--- src/rtl/prog_loader_pkg.sv ---
// Shared types and default widths for the boot program loader.
package prog_loader_pkg;

    localparam int DATA_W_DEF = 16;
    localparam int ROM_AW_DEF = 10;
    localparam int PM_AW_DEF  = 9;

    typedef enum logic [2:0] {
        IDLE  = 3'd0,
        FETCH = 3'd1,
        WAIT  = 3'd2,
        WRITE = 3'd3,
        DONE  = 3'd4
    } state_t;

endpackage

--- src/rtl/load_index_ctr.sv ---
// Word index for the loader; one bit wider than the program-memory address
// so that a full-depth load still has a reachable terminal value.
module load_index_ctr
    import prog_loader_pkg::*;
#(
    parameter int PM_AW      = PM_AW_DEF,
    parameter int LOAD_WORDS = 512
) (
    input  logic           clk,
    input  logic           rst,
    input  logic           clr,
    input  logic           inc,
    output logic [PM_AW:0] index,
    output logic           last
);

    localparam logic [PM_AW:0] LAST_IDX = (PM_AW + 1)'(LOAD_WORDS - 1);

    always_ff @(posedge clk) begin
        if (rst || clr) begin
            index <= '0;
        end else if (inc) begin
            index <= index + 1'b1;
        end
    end

    assign last = (index == LAST_IDX);

endmodule

--- src/rtl/prog_loader.sv ---
// Boot loader: copies LOAD_WORDS words from boot RAM into program memory,
// holding the processor in reset until the copy completes.
//   state | meaning
//   IDLE  | out of reset, starts automatically next cycle
//   FETCH | issue boot RAM read for current index
//   WAIT  | cover RAM latency, capture word on last cycle
//   WRITE | present word to program memory until accepted
//   DONE  | load complete, waiting for restart
module prog_loader
    import prog_loader_pkg::*;
#(
    parameter int DATA_W     = DATA_W_DEF,
    parameter int ROM_AW     = ROM_AW_DEF,
    parameter int PM_AW      = PM_AW_DEF,
    parameter int LOAD_WORDS = 512,
    parameter int ROM_BASE   = 0,
    parameter int ROM_LAT    = 1
) (
    input  logic              clk_in,
    input  logic              rst_load,
    input  logic              rst_processor,
    input  logic              start,
    output logic              rom_en,
    output logic [ROM_AW-1:0] rom_addr,
    input  logic [DATA_W-1:0] rom_data,
    output logic              pm_we,
    output logic [PM_AW-1:0]  pm_addr,
    output logic [DATA_W-1:0] pm_data,
    input  logic              pm_ready,
    output logic              busy,
    output logic              done,
    output logic [DATA_W-1:0] checksum,
    output logic              proc_rst
);

    localparam logic [ROM_AW-1:0] ROM_BASE_A = ROM_AW'(ROM_BASE);
    localparam logic [1:0]        WAIT_LOAD  = 2'(ROM_LAT - 1);

    state_t          state;
    state_t          state_nxt;
    logic [1:0]      wait_cnt;
    logic [PM_AW:0]  index;
    logic            last;
    logic            idx_clr;
    logic            idx_inc;
    logic            accept;
    logic            restart;

    assign accept  = (state == WRITE) && pm_ready;
    assign restart = (state == DONE) && start;
    assign idx_clr = restart;
    assign idx_inc = accept && !last;

    load_index_ctr #(
        .PM_AW      (PM_AW),
        .LOAD_WORDS (LOAD_WORDS)
    ) u_index (
        .clk   (clk_in),
        .rst   (rst_load),
        .clr   (idx_clr),
        .inc   (idx_inc),
        .index (index),
        .last  (last)
    );

    always_comb begin
        state_nxt = state;
        case (state)
            IDLE:  state_nxt = FETCH;
            FETCH: state_nxt = WAIT;
            WAIT:  if (wait_cnt == 2'd0) state_nxt = WRITE;
            WRITE: if (pm_ready) state_nxt = last ? DONE : FETCH;
            DONE:  if (start) state_nxt = FETCH;
            default: state_nxt = IDLE;
        endcase
    end

    always_ff @(posedge clk_in) begin
        if (rst_load) begin
            state    <= IDLE;
            wait_cnt <= 2'd0;
            pm_data  <= '0;
            checksum <= '0;
        end else begin
            state <= state_nxt;
            if (state == FETCH) begin
                wait_cnt <= WAIT_LOAD;
            end else if (state == WAIT && wait_cnt != 2'd0) begin
                wait_cnt <= wait_cnt - 2'd1;
            end
            if (state == WAIT && wait_cnt == 2'd0) begin
                pm_data <= rom_data;
            end
            if (restart) begin
                checksum <= '0;
            end else if (accept) begin
                checksum <= checksum + pm_data;
            end
        end
    end

    // Address outputs follow the index directly; strobes qualify them.
    assign rom_addr = ROM_BASE_A + ROM_AW'(index);
    assign pm_addr  = index[PM_AW-1:0];
    assign rom_en   = (state == FETCH);
    assign pm_we    = (state == WRITE);
    assign busy     = (state == FETCH) || (state == WAIT) || (state == WRITE);
    assign done     = (state == DONE);
    assign proc_rst = rst_processor | ~done;

endmodule

--- config.mk ---
export PLATFORM = ihp-sg13g2
export DESIGN_NAME = prog_loader
export DESIGN_NICKNAME = d
export VERILOG_FILES = /design/src/rtl/prog_loader_pkg.sv /design/src/rtl/load_index_ctr.sv /design/src/rtl/prog_loader.sv
export SDC_FILE = /design/constraint.sdc
export NUM_CORES = 1
export LEC_CHECK = 0
export BUFFER_PORTS_ARGS = -buffer_cell sg13g2_buf_2
export CORE_ASPECT_RATIO = 0.6
export CORE_MARGIN = 20
export CORE_UTILIZATION = 24
export CTS_BUF_LIST = sg13g2_buf_16
export DETAILED_ROUTE_END_ITERATION = 12
export GPL_TIMING_DRIVEN = 0
export PLACE_DENSITY = 0.47
export SYNTH_ARGS = -nofsm -noshare
export SYNTH_HDL_FRONTEND = slang
export SYNTH_SLANG_ARGS = --single-unit
--- constraint.sdc ---
create_clock -name clk_in -period 2.37 [get_ports clk_in]
set_input_delay 0.237 -clock clk_in [delete_from_list [all_inputs] [get_ports clk_in]]
set_output_delay 0.237 -clock clk_in [all_outputs]
set_load 0.01 [all_outputs]
--- ihp-sg13g2_excerpts/config.mk ---
# Some lines of ihp-sg13g2/config.mk
# The design's config.mk overrides what is set with ?=.
export DONT_USE_CELLS += \
sg13g2_lgcp_1 \
sg13g2_sighold \
sg13g2_slgcp_1 \
sg13g2_dfrbp_2
export IO_PLACER_V ?= Metal2
export IO_PLACER_H ?= Metal3
export CORE_MARGIN ?= 17.5
export PLACE_DENSITY ?= 0.65
export MIN_ROUTING_LAYER    ?= Metal2
export MAX_ROUTING_LAYER    ?= Metal5
--- ihp-sg13g2_excerpts/tech.lef ---
# Some lines of ihp-sg13g2/lef/sg13g2_tech.lef
LAYER Metal1
  TYPE ROUTING ;
  DIRECTION HORIZONTAL ;
  PITCH 0.42 ;
  WIDTH 0.16 ;
END Metal1
LAYER Metal2
  TYPE ROUTING ;
  DIRECTION VERTICAL ;
  PITCH 0.48 ;
  WIDTH 0.20 ;
END Metal2
LAYER Metal3
  TYPE ROUTING ;
  DIRECTION HORIZONTAL ;
  PITCH 0.42 ;
  WIDTH 0.20 ;
END Metal3
LAYER Metal4
  TYPE ROUTING ;
  DIRECTION VERTICAL ;
  PITCH 0.48 ;
  WIDTH 0.20 ;
END Metal4
LAYER Metal5
  TYPE ROUTING ;
  DIRECTION HORIZONTAL ;
  PITCH 0.42 ;
  WIDTH 0.20 ;
END Metal5
# Some lines of ihp-sg13g2/lef/sg13g2_stdcell.lef
SITE CoreSite
  CLASS CORE ;
  SIZE 0.48 BY 3.78 ;
END CoreSite
--- ihp-sg13g2_excerpts/setRC.tcl ---
# Some lines of ihp-sg13g2/setRC.tcl
# Resistance in kohm and capacitance in pF, per um of wire. Final timing uses extracted values instead.
set_layer_rc -layer Metal2 -resistance 2.53519E-03 -capacitance 1.69121E-04
set_layer_rc -layer Metal3 -resistance 1.54329E-03 -capacitance 1.82832E-04
set_layer_rc -layer Metal4 -resistance 6.31424E-04 -capacitance 1.66454E-04
set_layer_rc -layer Metal5 -resistance 6.84051E-04 -capacitance 8.57431E-05
set_wire_rc -signal -resistance 2.07259E-03 -capacitance 1.73072E-04
set_wire_rc -clock -resistance 2.48603E-03 -capacitance 1.44812E-04
--- ihp-sg13g2_excerpts/cells.lib ---
/* Parts of the Liberty data used for synthesis and timing (excerpt, values as in the source). It
   holds, for a selection of cell families, the type with the most total area after synthesis (run
   1). Some cells of the worst setup path after synthesis (run 1) are included. Some of that path's
   arcs have their delay table, in full. Everything else is left out. */
/* ihp-sg13g2/lib/sg13g2_stdcell_typ_1p20V_25C.lib */
library (sg13g2_stdcell_typ_1p20V_25C) {
  delay_model : table_lookup;
  capacitive_load_unit (1,pf);
  leakage_power_unit : "1pW";
  time_unit : "1ns";
  voltage_unit : "1V";
  nom_temperature : 25;
  nom_voltage : 1.2;
  operating_conditions (sg13g2_stdcell_typ_1p20V_25C) {
    process : 1;
    temperature : 25;
    voltage : 1.2;
  }
  lu_table_template (TIMING_DELAY_7x7ds1) {
    variable_1 : input_net_transition;
    variable_2 : total_output_net_capacitance;
  }
  cell (sg13g2_a21oi_1) {
    area : 9.072;
    cell_leakage_power : 114.477;
    pin (Y) {
      direction : "output";
      function : "!((A1*A2)+B1)";
    }
    pin (A1) {
      direction : "input";
      capacitance : 0.00301392;
    }
    pin (A2) {
      direction : "input";
      capacitance : 0.00304949;
    }
    pin (B1) {
      direction : "input";
      capacitance : 0.00287829;
    }
  }
  cell (sg13g2_and2_1) {
    area : 9.072;
    pin (X) {
      direction : "output";
      function : "(A*B)";
      timing () {
        related_pin : "A";
        timing_sense : positive_unate;
        timing_type : combinational;
        cell_fall (TIMING_DELAY_7x7ds1) {
          index_1 ("0.0186, 0.0966, 0.174, 0.3294, 0.6408, 1.263, 2.5074");
          index_2 ("0.001, 0.0234, 0.039, 0.0648, 0.108, 0.18, 0.3");
          values ( \
            "0.0563805, 0.112298, 0.147222, 0.204624, 0.300712, 0.460432, 0.726591", \
            "0.0899375, 0.147249, 0.182314, 0.239771, 0.335786, 0.49548, 0.761665", \
            "0.110853, 0.169767, 0.205039, 0.262522, 0.358589, 0.518246, 0.784509", \
            "0.140165, 0.202738, 0.237988, 0.295713, 0.391837, 0.551474, 0.817923", \
            "0.17905, 0.249424, 0.284744, 0.342241, 0.438109, 0.597907, 0.863936", \
            "0.227488, 0.309959, 0.347951, 0.405457, 0.50094, 0.660734, 0.925887", \
            "0.285461, 0.388652, 0.430163, 0.490395, 0.588358, 0.747735, 1.01289" \
          );
        }
      }
    }
    pin (A) {
      direction : "input";
      capacitance : 0.00254256;
    }
    pin (B) {
      direction : "input";
      capacitance : 0.00253612;
    }
  }
  cell (sg13g2_dfrbpq_1) {
    area : 48.9888;
    cell_leakage_power : 510.516;
    pin (Q) {
      direction : "output";
      function : "IQ";
    }
    pin (CLK) {
      direction : "input";
      capacitance : 0.00276968;
    }
    pin (D) {
      direction : "input";
      capacitance : 0.00141962;
    }
    pin (RESET_B) {
      direction : "input";
      capacitance : 0.00508666;
    }
    ff (IQ,IQN) {
      clear : "RESET_B'";
      clocked_on : "CLK";
      next_state : "D";
    }
  }
  cell (sg13g2_nand2_1) {
    area : 7.2576;
    cell_leakage_power : 81.2456;
    pin (Y) {
      direction : "output";
      function : "!(A*B)";
    }
    pin (A) {
      direction : "input";
      capacitance : 0.00288593;
    }
    pin (B) {
      direction : "input";
      capacitance : 0.00297812;
    }
  }
  cell (sg13g2_nor2_1) {
    area : 7.2576;
    cell_leakage_power : 82.9235;
    pin (Y) {
      direction : "output";
      function : "!(A+B)";
    }
    pin (A) {
      direction : "input";
      capacitance : 0.00304068;
    }
    pin (B) {
      direction : "input";
      capacitance : 0.00291906;
    }
  }
  cell (sg13g2_or2_1) {
    area : 9.072;
    pin (X) {
      direction : "output";
      function : "(A+B)";
      timing () {
        related_pin : "A";
        timing_sense : positive_unate;
        timing_type : combinational;
        cell_fall (TIMING_DELAY_7x7ds1) {
          index_1 ("0.0186, 0.0966, 0.174, 0.3294, 0.6408, 1.263, 2.5074");
          index_2 ("0.001, 0.0234, 0.039, 0.0648, 0.108, 0.18, 0.3");
          values ( \
            "0.0927283, 0.157376, 0.193404, 0.251186, 0.347438, 0.507274, 0.773598", \
            "0.122088, 0.187558, 0.223618, 0.281505, 0.377676, 0.537585, 0.803749", \
            "0.142595, 0.209748, 0.246085, 0.304107, 0.400403, 0.56034, 0.826462", \
            "0.172335, 0.242905, 0.279786, 0.338107, 0.434607, 0.594686, 0.861024", \
            "0.213307, 0.291009, 0.328787, 0.387454, 0.484162, 0.64445, 0.910705", \
            "0.26711, 0.357022, 0.396859, 0.456482, 0.553222, 0.713341, 0.979829", \
            "0.336375, 0.446058, 0.490839, 0.553883, 0.653295, 0.813734, 1.08136" \
          );
        }
      }
    }
    pin (A) {
      direction : "input";
      capacitance : 0.00246875;
    }
    pin (B) {
      direction : "input";
      capacitance : 0.00229712;
    }
  }
  cell (sg13g2_xnor2_1) {
    area : 14.5152;
    cell_leakage_power : 194.767;
    pin (Y) {
      direction : "output";
      function : "!(A^B)";
    }
    pin (A) {
      direction : "input";
      capacitance : 0.00562179;
    }
    pin (B) {
      direction : "input";
      capacitance : 0.00508831;
    }
  }
}
* Yosys cells after proc, flatten, opt, wreduce, memory -nomap -nowiden
Cells that the tools add are included.
** Storage, ports and cells
- Bits in registers :: 47
- Bits in latches :: 0
- Bits in writable memories :: 0
- Memory bits (read-only) :: 0
- Input port bits :: 21
- Output and inout port bits :: 56
- Word-level logic and storage cells :: 38
- Memories kept :: 0
** Operators by class
- $add $sub $neg :: 3
- Multipliers :: 0
- Divide/modulo/power cells :: 0
- Magnitude comparators :: 0
- Equal/unequal tests :: 8
- Shifts and indexed selects :: 0
- Mux-type cells :: 5
- Bitwise operators :: 2
- Reduce and logical (&&, ||, !) cells :: 15
** Operator list (count)
- 16-bit adder :: 1
- 3-bit one-hot mux with 5 select lines :: 1
- 3-bit two-way mux :: 4
- 10-bit by 1-bit adder with 10-bit output, second input constant :: 1
- 10-bit by 9-bit == test with 1-bit output, second input constant :: 1
- 3-bit by 2-bit == test with 1-bit output, second input constant :: 2
- 1-bit logical AND :: 5
- 2-bit != test, second input constant :: 2
- 2-bit OR reduction :: 2
- 3-bit by 1-bit == test with 1-bit output, second input constant :: 1
- 3-bit == test, second input constant :: 1
- 3-bit logical NOT :: 1
- 1-bit logical OR :: 3
- 3-bit AND reduction :: 1
- 2-bit logical NOT :: 1
- 2-bit by 1-bit != test with 1-bit output, second input constant :: 1
- 2-bit nonzero test :: 1
- 2-bit by 1-bit subtractor with 2-bit output, second input constant :: 1
- 1-bit logical NOT :: 1
- 1-bit NOT :: 1
- 1-bit bitwise OR :: 1

* Longest topological paths before layout
Gate-level depths: netlist (run 1).
- Word-level depth :: 4
- Mapped depth :: 10
- Mapped depth without buffers :: 9

* Modules after synthesis
A second synthesis (run 1) with hierarchy kept.
** Second synthesis, totals
- Cell total of the unflattened synthesis :: 370
- Area total of the unflattened synthesis :: 5308.8 um2
** Modules (own cells, without submodules)
- prog_loader :: instances 1, cells an instance 315, area each 4361.7 um2, sequential area each 1812.6 um2
- load_index_ctr :: instances 1, cells an instance 55, area each 947.1 um2, sequential area each 489.9 um2

* Worst setup path after synthesis (run 1)
OpenSTA, ideal clock, no wires.
- Kind :: flip-flop to flip-flop
- Start :: reg checksum[9]
- End :: reg checksum[15]
- Library setup time :: 0.122 ns
- Arrival :: 1.496 ns
- Required time :: 2.248 ns
- Setup slack :: 0.752 ns
- Cell stages (with the launch flop) :: 11
- Buffers on the path :: 1
- Clock period less this slack :: 1.618 ns
- Cell sequence :: dfrbpq_1 buf_8 or2_1 a221oi_1 and4_1 nand3_1 and2_1 a221oi_1 nor4_1 a221oi_1 mux2_1
** On the way
- Cells in the longest elaborated chain, start to end :: 1
** Ends and longest elaborated chain
- from (decl) :: RTL line prog_loader.sv:32 : output logic [DATA_W-1:0] checksum,
- from (signal assigned) :: RTL line prog_loader.sv:97 : checksum <= checksum + pm_data;
- 16-bit adder :: RTL line prog_loader.sv:97
No other way between the ends.
A chain may end at the register's enable or synchronous reset.

* Worst setup path after layout (run 1)
Ends and elaborated chain as after synthesis.

* The excerpt's cells in the synthesized netlist (run 1)
** Cells by type
- dfrbpq_1 :: count 47, area of all instances 2302.5 um2
- nand2_1 :: count 59, area of all instances 428.2 um2
- nor2_1 :: count 52, area of all instances 377.4 um2
- a21oi_1 :: count 34, area of all instances 308.4 um2
- xnor2_1 :: count 18, area of all instances 261.3 um2
- and2_1 :: count 9, area of all instances 81.6 um2
- or2_1 :: count 4, area of all instances 36.3 um2
- types not in the excerpt (23) :: count 165, area of all instances 1694.5 um2
- total :: count 388, area of all instances 5490.2 um2

* Slew, load and delay along the worst setup path after synthesis (run 1)
OpenSTA, ideal clock, no wires.
** Start of the path
- Kind :: flip-flop to flip-flop
- Launch clock arrival :: 0.0000 ns
** Arcs
- dfrbpq_1 :: arc CLK -> Q, edges rise -> fall, input transition 0.0000 ns, fanout 2, load capacitance 0.0184 pF, arc delay 0.1879 ns, arrival at the output 0.1879 ns
- buf_8 :: arc A -> X, edges fall -> fall, input transition 0.0644 ns, fanout 9, load capacitance 0.0250 pF, arc delay 0.0934 ns, arrival at the output 0.2814 ns
- or2_1 :: arc A -> X, edges fall -> fall, input transition 0.0264 ns, fanout 1, load capacitance 0.0030 pF, arc delay 0.1013 ns, arrival at the output 0.3827 ns
- a221oi_1 :: arc A2 -> Y, edges fall -> rise, input transition 0.0289 ns, fanout 4, load capacitance 0.0108 pF, arc delay 0.2097 ns, arrival at the output 0.5924 ns
- and4_1 :: arc B -> X, edges rise -> rise, input transition 0.2027 ns, fanout 1, load capacitance 0.0031 pF, arc delay 0.1953 ns, arrival at the output 0.7877 ns
- nand3_1 :: arc C -> Y, edges rise -> fall, input transition 0.0424 ns, fanout 4, load capacitance 0.0115 pF, arc delay 0.1290 ns, arrival at the output 0.9167 ns
- and2_1 :: arc A -> X, edges fall -> fall, input transition 0.1226 ns, fanout 2, load capacitance 0.0056 pF, arc delay 0.1087 ns, arrival at the output 1.0255 ns
- a221oi_1 :: arc C1 -> Y, edges fall -> rise, input transition 0.0313 ns, fanout 2, load capacitance 0.0060 pF, arc delay 0.1027 ns, arrival at the output 1.1282 ns
- nor4_1 :: arc B -> Y, edges rise -> fall, input transition 0.1447 ns, fanout 1, load capacitance 0.0028 pF, arc delay 0.0813 ns, arrival at the output 1.2094 ns
- a221oi_1 :: arc C1 -> Y, edges fall -> rise, input transition 0.0506 ns, fanout 1, load capacitance 0.0051 pF, arc delay 0.1033 ns, arrival at the output 1.3128 ns
- mux2_1 :: arc S -> X, edges rise -> fall, input transition 0.1338 ns, fanout 1, load capacitance 0.0014 pF, arc delay 0.1835 ns, arrival at the output 1.4962 ns
** At the end point
- Arrival :: 1.4962 ns
- Required time :: 2.2483 ns
- Setup slack :: 0.7521 ns

==> run metrics, run 1 <==
outcome complete, no violations; routed vias 2941; setup TNS 0 ns; routed length on Metal3 6.49 mm; share of cells above drive strength 1 17.6%; number of global-route vias before repair 3024; Nets 557; Clk pwr share 39.5%; initial antenna violation count 0; ant diodes 0; Metal2 wire length 6.88 mm; Final Hold Slack 0.243 ns; PostCTS Resize Cnt 0; Sw Share 17.2%; Via density 5.50; core area 22100 sq um; Worst-path clk slew 0.02 ns; pre-CTS setup slack 0.272 ns; DRT Pass-1 Iters 4; GPL Wtd Cong 0.499; Pwr per Cell Area 292 nW/um^2; sequential share of power 54.3%; max-fanout violation count 0; combinational power share 6.3%; Fin. Hold Viols 0; ANT nets after route 0; Hold Path Class in2reg; grt ovf 0; Cell Int Power 1.70 mW; largest net degree at the start of global routing 9; P_sw 0.353 mW; Worst Clk Skew 0.00242 ns; Slew @ Worst Pin 0.554 ns; worst ir drop on vdd 0.0106 V; gr usage total 4.97%; Worst setup SP type flip-flop; final worst slack 0.281 ns; cts hold-fix bufs 0; I/O pin count 77; Row Count 30; synthesized cell area 5490 sq um; DIE WIDTH 235 microns; number of remaining DRC errors 0; clk root buf buf_16; H-tree levels 3; initial drt markers 156; Yosys reg bits 47; Clock Latency Late Sink 0.16 ns; Critical Path RT 2.42 ns; relative slew slack 77.9%; ys flop type dfrbpq_1; Final setup viols 0; CP max FO 8; Clock Sinks 47; die height 157 microns; WS Path Type reg2reg; DP HPWL 11.0 mm; Max Cap Violations 0; Num CTS Buffers 9; Power Total 2.06 mW; clock buffer depth 2; most frequent cells in the layout buf_2, nand2_1, nor2_1; period utilisation layout 88.2%; DRT Wirelength 13.5 mm; RSZ-0062 raised after global routing no; post-CTS setup buffers 0; leak pwr 964 nW; fmax 0.479 GHz; DR top layer Metal5; first-pass GRT wire length 20.3 mm; WP data arrival 2.13 ns; IO Port Bufs 76; P&R area growth vs syn 28.2%; Worst setup EP type flip-flop; Seq/Total Area, Yosys 41.9%; starting density of the core 24.8%; Post-Syn Area per Cell 14.2 sq um; cells after synthesis 388; Unique masters post-synth 30; Metal4 wire length 104 microns; CTS tree done; detailed-route wire length per cell 25.2 microns; tap cells 0; die area 37000 sq um; minimum clock period 2.09 ns; Max Slew Vio Count 0; yosys warns 1; most common cell after layout, fill and taps aside buf_2
[metal layers]
layer   track usage [%]  vias to the layer above
Metal5                0                        -
Metal4                0                        2
Metal1                -                     1604
Metal2             11.3                     1292
Metal3             8.80                       43
[metrics by stage]
stage | area [sq um] | utilization (%) | instances
floorplan | 5820 | - | 434
global placement | 6510 | 29.5 | 510
detailed placement | 6620 | 30.0 | 525
CTS | 7040 | 31.8 | 535
global route | 7040 | 31.8 | 535
finish | 7040 | 31.8 | 535
[power by group through the flow]
stage	Combinational [mW]	Clock [mW]	Sequential, mW
2_1_floorplan	0.0703	0	1.12
3_3_place_gp	0.122	0	1.13
3_5_place_dp	0.131	0	1.13
4_1_cts	0.131	0.834	1.12
5_1_grt	0.147	0.864	1.12
6_report	0.129	0.813	1.12
[layout make-up]
type,instances,area [sq um]
timing repair buffer,91,798
multi-input combinational,296,2840
clock buffer,9,408
tie,47,341
inverter,16,87.1
clock inverter,1,5.44
fill,1526,15100
sequential,47,2300
buffer,28,252
[critical path, stage by stage, from the launching register on]
cell and delay (ns):
dfrbpq_1 0.19, buf_8 0.08, buf_1 0.14, or2_1 0.14, a221oi_1 0.28, and4_1 0.22
nand3_1 0.19, and2_1 0.14, a221oi_1 0.16, nor4_1 0.11, a221oi_1 0.13, mux2_1 0.20
[synth_stat cells, drive strengths merged, types with 4 or more instances]
cell type | number | share of area (%)
nor4 | 4 | 0.79
a221oi | 13 | 3.4
o21ai | 17 | 2.8
a22oi | 4 | 0.79
nor2 | 52 | 6.9
buf | 28 | 4.6
and3 | 5 | 1.2
inv | 16 | 1.6
nand3 | 14 | 2.3
a21o | 8 | 1.9
nand2b | 8 | 1.3
xor2 | 11 | 2.9
and2 | 9 | 1.5
nor3 | 14 | 2.3
a21oi | 34 | 5.6
xnor2 | 18 | 4.8
or2 | 4 | 0.66
nand4 | 8 | 1.6
nand2 | 60 | 8.0
dfrbpq | 47 | 42
[registers in the layout, summed over array words and instances (netlist names)]
signal,cells
state,3
wait_cnt,2
pm_data,16
u_index.index,10
checksum,16
[worst paths after layout]
check	endpoint	cells past startpoint	startpoint	slack (ns)
hold / removal	pm_data[11]	3	rom_data[11]	0.24
setup reg to reg	checksum[15]	11	checksum[9]	0.28
setup / recovery	checksum[15]	11	checksum[9]	0.28
hold reg to reg	u_index.index[9]	2	u_index.index[9]	0.30
[cells by family (layout without fill, tap and decap cells)]
family,Yosys count,count (layout),synth area share [%]
AO/OA/AOI/OAI,76,76,14.5
XOR/XNOR,29,29,7.67
buffers and inverters,44,145,6.18
flip-flops,47,47,41.9
multiplexers,2,2,0.661
other,1,47,0.132
AND/OR/NAND/NOR,189,189,28.9
Note: power is estimated with default switching activity, not from simulation.
==> inputs of run 2 (changes only) <==
--- a/config.mk
+++ b/config.mk
@@ -12,7 +12,7 @@
 export CTS_BUF_LIST = sg13g2_buf_16
 export DETAILED_ROUTE_END_ITERATION = 12
 export GPL_TIMING_DRIVEN = 0
-export PLACE_DENSITY = 0.47
+export PLACE_DENSITY = 0.49
 export SYNTH_ARGS = -nofsm -noshare
 export SYNTH_HDL_FRONTEND = slang
 export SYNTH_SLANG_ARGS = --single-unit
==> constraint.sdc (replaced) <==
create_clock -name clk_in -period 1.8 [get_ports clk_in]
set_input_delay 0.18 -clock clk_in [delete_from_list [all_inputs] [get_ports clk_in]]
set_output_delay 0.18 -clock clk_in [all_outputs]
set_load 0.01 [all_outputs]
==> run 2 against run 1 <==
The flow now finishes with violations (setup timing); clock skew is 0.00089 ns lower; non-clock buffer count rose by 34; global-route usage about the same; combinational power rose by 39%; die area is the same.
==> run metrics, run 2 (synthesis gave the netlist of run 1 again) <==
period utilisation layout 101% (was 88.2%); Fin. Hold Viols 0 (unchanged); CP max FO 8 (unchanged); P_sw 0.467 mW (was 0.353 mW); Worst setup EP type flip-flop (unchanged); Max Slew Vio Count 0 (unchanged); sequential share of power 54.2% (was 54.3%); RSZ-0062 raised after global routing yes (was no); relative slew slack 87.2% (was 77.9%); Sw Share 17.2% (about the same); Final setup viols 2 (was 0); Metal4 wire length 263 microns (was 104 microns); GPL Wtd Cong 0.498 (was 0.499); Metal2 wire length 7.15 mm (was 6.88 mm); WS Path Type reg2reg (unchanged); starting density of the core 24.8% (unchanged); CTS tree done (unchanged); share of cells above drive strength 1 22.0% (was 17.6%); number of global-route vias before repair 3070 (was 3024); die area 37000 sq um (unchanged); Placed Area 6620 sq um (unchanged); biggest regs checksum (16), pm_data (16), u_index.index (10) (unchanged); clock buffer depth 2 (unchanged); ant diodes 0 (unchanged); tap cells 0 (unchanged); ANT nets after route 0 (unchanged); H-tree levels 3 (unchanged); worst ir drop on vdd 0.00697 V (was 0.0106 V); combinational power share 6.6% (was 6.3%); critical-path cell list buf_1, a21oi_2, a22oi_1, a21o_1, a221oi_1, nor2_2, a221oi_1, buf_2, nor4_2, a221oi_1, mux2_1 (was buf_8, buf_1, or2_1, a221oi_1, and4_1, nand3_1, and2_1, a221oi_1, nor4_1, a221oi_1, mux2_1); grt ovf 0 (unchanged); Clock Sinks 47 (unchanged); Via density 5.44 (was 5.50); failing checks setup timing; Num CTS Buffers 9 (unchanged); initial antenna violation count 0 (unchanged); Register Area 2320 sq um (was 2300 sq um); Max Cap Violations 0 (unchanged); Slew @ Worst Pin 0.320 ns (was 0.554 ns); Nets 591 (was 557); design area 7440 sq um (was 7040 sq um); routed vias 3095 (was 2941); setup TNS -0.0228 ns (was 0 ns); Final Hold Slack 0.189 ns (was 0.243 ns); Worst-path clk slew 0.02 ns (about the same); Post-Layout Cell Count 569 (was 535); DRT Pass-1 Iters 4 (unchanged); Critical Path RT 1.85 ns (was 2.42 ns); most frequent cells in the layout buf_2, buf_1, nand2_1 (was buf_2, nand2_1, nor2_1); Worst Clk Skew 0.00153 ns (was 0.00242 ns); Clock Latency Late Sink 0.16 ns (about the same); Pwr per Cell Area 366 nW/um^2 (was 292 nW/um^2); number of remaining DRC errors 0 (unchanged); Worst setup SP type flip-flop (unchanged); delay of the slowest cell on the worst path 0.25 ns (was 0.28 ns); Cell Int Power 2.25 mW (was 1.70 mW); detailed-route wire length per cell 24.6 microns (was 25.2 microns); most used cell, CP a221oi_1 (unchanged); first-pass GRT wire length 20.6 mm (was 20.3 mm); DRT Wirelength 14.0 mm (was 13.5 mm); DIE WIDTH 235 microns (unchanged); clk root buf buf_16 (unchanged); routed length on Metal3 6.56 mm (was 6.49 mm); DP HPWL 10.9 mm (was 11.0 mm); outcome finished, violations left (was complete, no violations); core area 22100 sq um (unchanged); final worst slack -0.0153 ns (was 0.281 ns); die height 157 microns (unchanged); Hold Path Class in2reg (unchanged); multi-input logic area 2940 sq um (was 2840 sq um); P&R area growth vs syn 35.4% (was 28.2%); CP max-delay cell a221oi_1 (unchanged); Power Total 2.72 mW (was 2.06 mW); leak pwr 941 nW (was 964 nW); WP data arrival 1.86 ns (was 2.13 ns); minimum clock period 1.82 ns (was 2.09 ns); max-fanout violation count 0 (unchanged); gr usage total 5.01% (was 4.97%); placed cells 525 (unchanged); Row Count 30 (unchanged); I/O pin count 77 (unchanged); initial drt markers 130 (was 156); IO Port Bufs 76 (unchanged); fmax 0.551 GHz (was 0.479 GHz); most common cell after layout, fill and taps aside buf_2 (unchanged); Clk pwr share 39.2% (was 39.5%); largest net degree at the start of global routing 9 (unchanged); fill count 1521 (was 1526)
==> run 2: path summary, 6_finish.rpt <==
check | slack (ns) | cells past startpoint | to | startpoint
setup / recovery | -0.02 | 11 | checksum[15] | pm_data[0]
hold / removal | 0.19 | 3 | pm_data[14] | rom_data[14]
setup reg to reg | -0.02 | 11 | checksum[15] | pm_data[0]
hold reg to reg | 0.31 | 2 | u_index.index[9] | u_index.index[9]
==> run 2: what timing repair did <==
item	CTS	global route
gates resized for setup	17	21
setup buffers	23	18
hold buffers	0	0
gates cloned	0	0
endpoints found under the setup margin	6	19
pin swaps	15	25
==> run 2: through the flow <==
| stage | setup slack [ns] | utilization, % |
|---|---|---|
| 2_1_floorplan | 0.182 | - |
| 3_3_place_gp | -0.166 | 29.5 |
| 3_5_place_dp | -0.283 | 30.0 |
| 4_1_cts | -0.00441 | 32.7 |
| 5_1_grt | -0.141 | 33.6 |
| 6_report | -0.0153 | 33.6 |
==> run 2: layout make-up <==
type	count	area share, %
multi-input combinational	296	39.5
sequential	47	31.2
timing repair buffer	130	15.6
clock buffer	9	5.49
tie	47	4.59
buffer	23	2.34
inverter	16	1.17
clock inverter	1	0.0732
==> run 2: layer usage <==
metal	part of all wire [%]	track usage (%)	vias up
Metal5	0.19	0	-
Metal4	1.9	0	4
Metal2	51	11.4	1366
Metal3	47	8.90	54
Metal1	-	-	1671
==> run 2: worst max-delay path, delay by kind of cell, from the launching register on <==
family,cells,cell delay (ns)
buffers and inverters,2,0.21
AND/OR/NAND/NOR,2,0.12
multiplexers,1,0.20
flip-flops,1,0.22
AO/OA/AOI/OAI,6,0.95
==> run 2: power by group through the flow <==
stage                     Sequential (mW)  Clock, mW  Combinational (mW)
after global placement               1.48          0               0.161
after global routing                 1.48       1.13               0.201
after detailed placement             1.48          0               0.172
after floorplan                      1.48          0              0.0925
after CTS                            1.47       1.09               0.175
final                                1.47       1.07               0.179
==> inputs of run 3 (changes only) <==
--- a/config.mk
+++ b/config.mk
@@ -5,14 +5,14 @@
 export SDC_FILE = /design/constraint.sdc
 export NUM_CORES = 1
 export LEC_CHECK = 0
-export BUFFER_PORTS_ARGS = -buffer_cell sg13g2_buf_2
 export CORE_ASPECT_RATIO = 0.6
 export CORE_MARGIN = 20
 export CORE_UTILIZATION = 24
 export CTS_BUF_LIST = sg13g2_buf_16
 export DETAILED_ROUTE_END_ITERATION = 12
+export DONT_BUFFER_PORTS = 1
 export GPL_TIMING_DRIVEN = 0
-export PLACE_DENSITY = 0.49
+export PLACE_DENSITY = 0.45
 export SYNTH_ARGS = -nofsm -noshare
 export SYNTH_HDL_FRONTEND = slang
 export SYNTH_SLANG_ARGS = --single-unit
==> run 3 against run 2 <==
The run still ends with setup timing unresolved; final cell count down 15%; worst hold slack worse by 0.067 ns; clock skew up 0.00061 ns; critical path depth up 2; critical endpoint unchanged; largest cell class unchanged; largest power group unchanged.
==> run metrics, run 3 (synthesis gave the netlist of run 1 again) <==
Worst setup EP type flip-flop (unchanged); CP max-delay cell a221oi_1 (unchanged); Max Slew Vio Count 0 (unchanged); final worst slack -0.0553 ns (was -0.0153 ns); sequential share of power 54.9% (was 54.2%); CTS tree done (unchanged); detailed-route wire length per cell 29.1 microns (was 24.6 microns); Sw Share 17.3% (was 17.2%); Clock Sinks 47 (unchanged); most common cell after layout, fill and taps aside nand2_1 (was buf_2); fmax 0.539 GHz (was 0.551 GHz); worst ir drop on vdd 0.00517 V (was 0.00697 V); core area 22100 sq um (unchanged); cts hold-fix bufs 0 (unchanged); relative slew slack 82.5% (was 87.2%); WS Path Type reg2reg (unchanged); period utilisation layout 103% (was 101%); initial drt markers 96 (was 130); max-fanout violation count 0 (unchanged); RSZ-0062 raised after global routing yes (unchanged); initial antenna violation count 0 (unchanged); tap cells 0 (unchanged); P_sw 0.467 mW (about the same); Fin. Hold Viols 0 (unchanged); first-pass GRT wire length 20.9 mm (was 20.6 mm); placed cells 447 (was 525); failing checks setup timing (unchanged); Post-Layout Cell Count 486 (was 569); routed vias 2817 (was 3095); H-tree levels 3 (unchanged); DRT Wirelength 14.1 mm (was 14.0 mm); P&R area growth vs syn 24.1% (was 35.4%); Via density 5.80 (was 5.44); most frequent cells in the layout nand2_1, nor2_1, tiehi (was buf_2, buf_1, nand2_1); ant diodes 0 (unchanged); starting density of the core 24.8% (unchanged); pre-CTS setup slack -0.362 ns (was -0.283 ns); WP data arrival 1.90 ns (was 1.86 ns); delay of the slowest cell on the worst path 0.23 ns (was 0.25 ns); Critical Path RT 1.85 ns (about the same); Nets 508 (was 591); die height 157 microns (unchanged); multi-input logic area 2940 sq um (about the same); Final setup viols 1 (was 2); Clock Latency Late Sink 0.16 ns (about the same); setup TNS -0.0553 ns (was -0.0228 ns); DRT Pass-1 Iters 4 (unchanged); GPL Wtd Cong 0.496 (was 0.498); Slew @ Worst Pin 0.438 ns (was 0.320 ns); CP max FO 3 (was 8); Worst setup SP type flip-flop (unchanged); Final Hold Slack 0.122 ns (was 0.189 ns); largest net degree at the start of global routing 10 (was 9); Hold Path Class in2reg (unchanged); most used cell, CP a221oi_1 (unchanged); critical-path cell list buf_8, buf_16, or2_1, a221oi_1, buf_2, buf_1, nand2_1, a221oi_1, nor2_2, a221oi_1, nor4_1, a221oi_1, mux2_1 (was buf_1, a21oi_2, a22oi_1, a21o_1, a221oi_1, nor2_2, a221oi_1, buf_2, nor4_2, a221oi_1, mux2_1); minimum clock period 1.86 ns (was 1.82 ns); biggest regs checksum (16), pm_data (16), u_index.index (10) (unchanged); clock buffer depth 2 (unchanged); Worst-path clk slew 0.02 ns (about the same); number of global-route vias before repair 2895 (was 3070); combinational power share 5.5% (was 6.6%); die area 37000 sq um (unchanged); grt ovf 0 (unchanged); Clk pwr share 39.6% (was 39.2%); Pwr per Cell Area 396 nW/um^2 (was 366 nW/um^2); Register Area 2320 sq um (unchanged); DP HPWL 11.1 mm (was 10.9 mm); DIE WIDTH 235 microns (unchanged); gr usage total 5.23% (was 5.01%); leak pwr 982 nW (was 941 nW); number of remaining DRC errors 0 (unchanged); clk root buf buf_16 (unchanged); Max Cap Violations 0 (unchanged); ANT nets after route 0 (unchanged); I/O pin count 77 (unchanged); Num CTS Buffers 9 (unchanged); share of cells above drive strength 1 11.7% (was 22.0%); Cell Int Power 2.23 mW (was 2.25 mW); fill count 1494 (was 1521); outcome finished, violations left (unchanged); Worst Clk Skew 0.00214 ns (was 0.00153 ns); Row Count 30 (unchanged); IO Port Bufs 0 (was 76)
==> run 3: cell count changes in the layout (fill, tap and decap cells not counted), sizes merged <==
cell,delta
buf,-83
==> run 3: cell type report <==
cell class	count	share of cell area, %
multi-input combinational	296	43.1
sequential	47	34.0
timing repair buffer	42	6.34
clock buffer	9	5.99
tie	47	5.01
buffer	28	4.16
inverter	16	1.28
clock inverter	1	0.0799
==> run 3: metal layers <==
layer   global-route usage [%]  share of wire (%)  vias to the layer above  routed length [microns]
Metal5                       0                  0                        -                        0
Metal2                    11.1                 47                     1278                     6650
Metal3                    9.84                 51                       38                     7260
Metal4                   0.110                1.7                        0                      234
Metal1                       -                  -                     1501                        -
==> run 3: through the flow <==
stage / utilization [%] / instance area, sq um / total power, mW
floorplan: - / 5820 / 1.57
global placement: 26.4 / 5820 / 1.61
detailed placement: 26.8 / 5920 / 1.63
CTS: 30.1 / 6640 / 2.72
global route: 30.8 / 6810 / 2.79
finish: 30.8 / 6810 / 2.70
==> run 3: final timing paths <==
| check | from | to | slack [ns] | depth (start not counted) |
|---|---|---|---|---|
| worst min register to register | state[2] | state[1] | 0.34 | 2 |
| worst max register to register | checksum[9] | checksum[15] | -0.06 | 13 |
| worst max-delay path | checksum[9] | checksum[15] | -0.06 | 13 |
| worst min-delay path | rom_data[15] | pm_data[15] | 0.12 | 2 |
==> run 3: critical path, delay by kind of cell (launching register included) <==
kind | cells | cell delay [ns]
AOI/OAI and AO/OA | 4 | 0.68
buffers and inverters | 4 | 0.36
DFF | 1 | 0.20
muxes | 1 | 0.19
and+or+nand+nor | 4 | 0.31
==> run 3: power by group through the flow <==
stage               Sequential [mW]  Clock [mW]  Combinational, mW
global placement               1.49           0              0.123
CTS                            1.48        1.09              0.143
finish                         1.48        1.07              0.149
global route                   1.49        1.13              0.169
detailed placement             1.49           0              0.135
floorplan                      1.48           0             0.0925
==> run 3: repair_timing <==
action	in CTS	in global routing
setup endpoints to repair	29	19
setup buffers	20	12
pin swaps	19	31
gates resized for setup	30	15
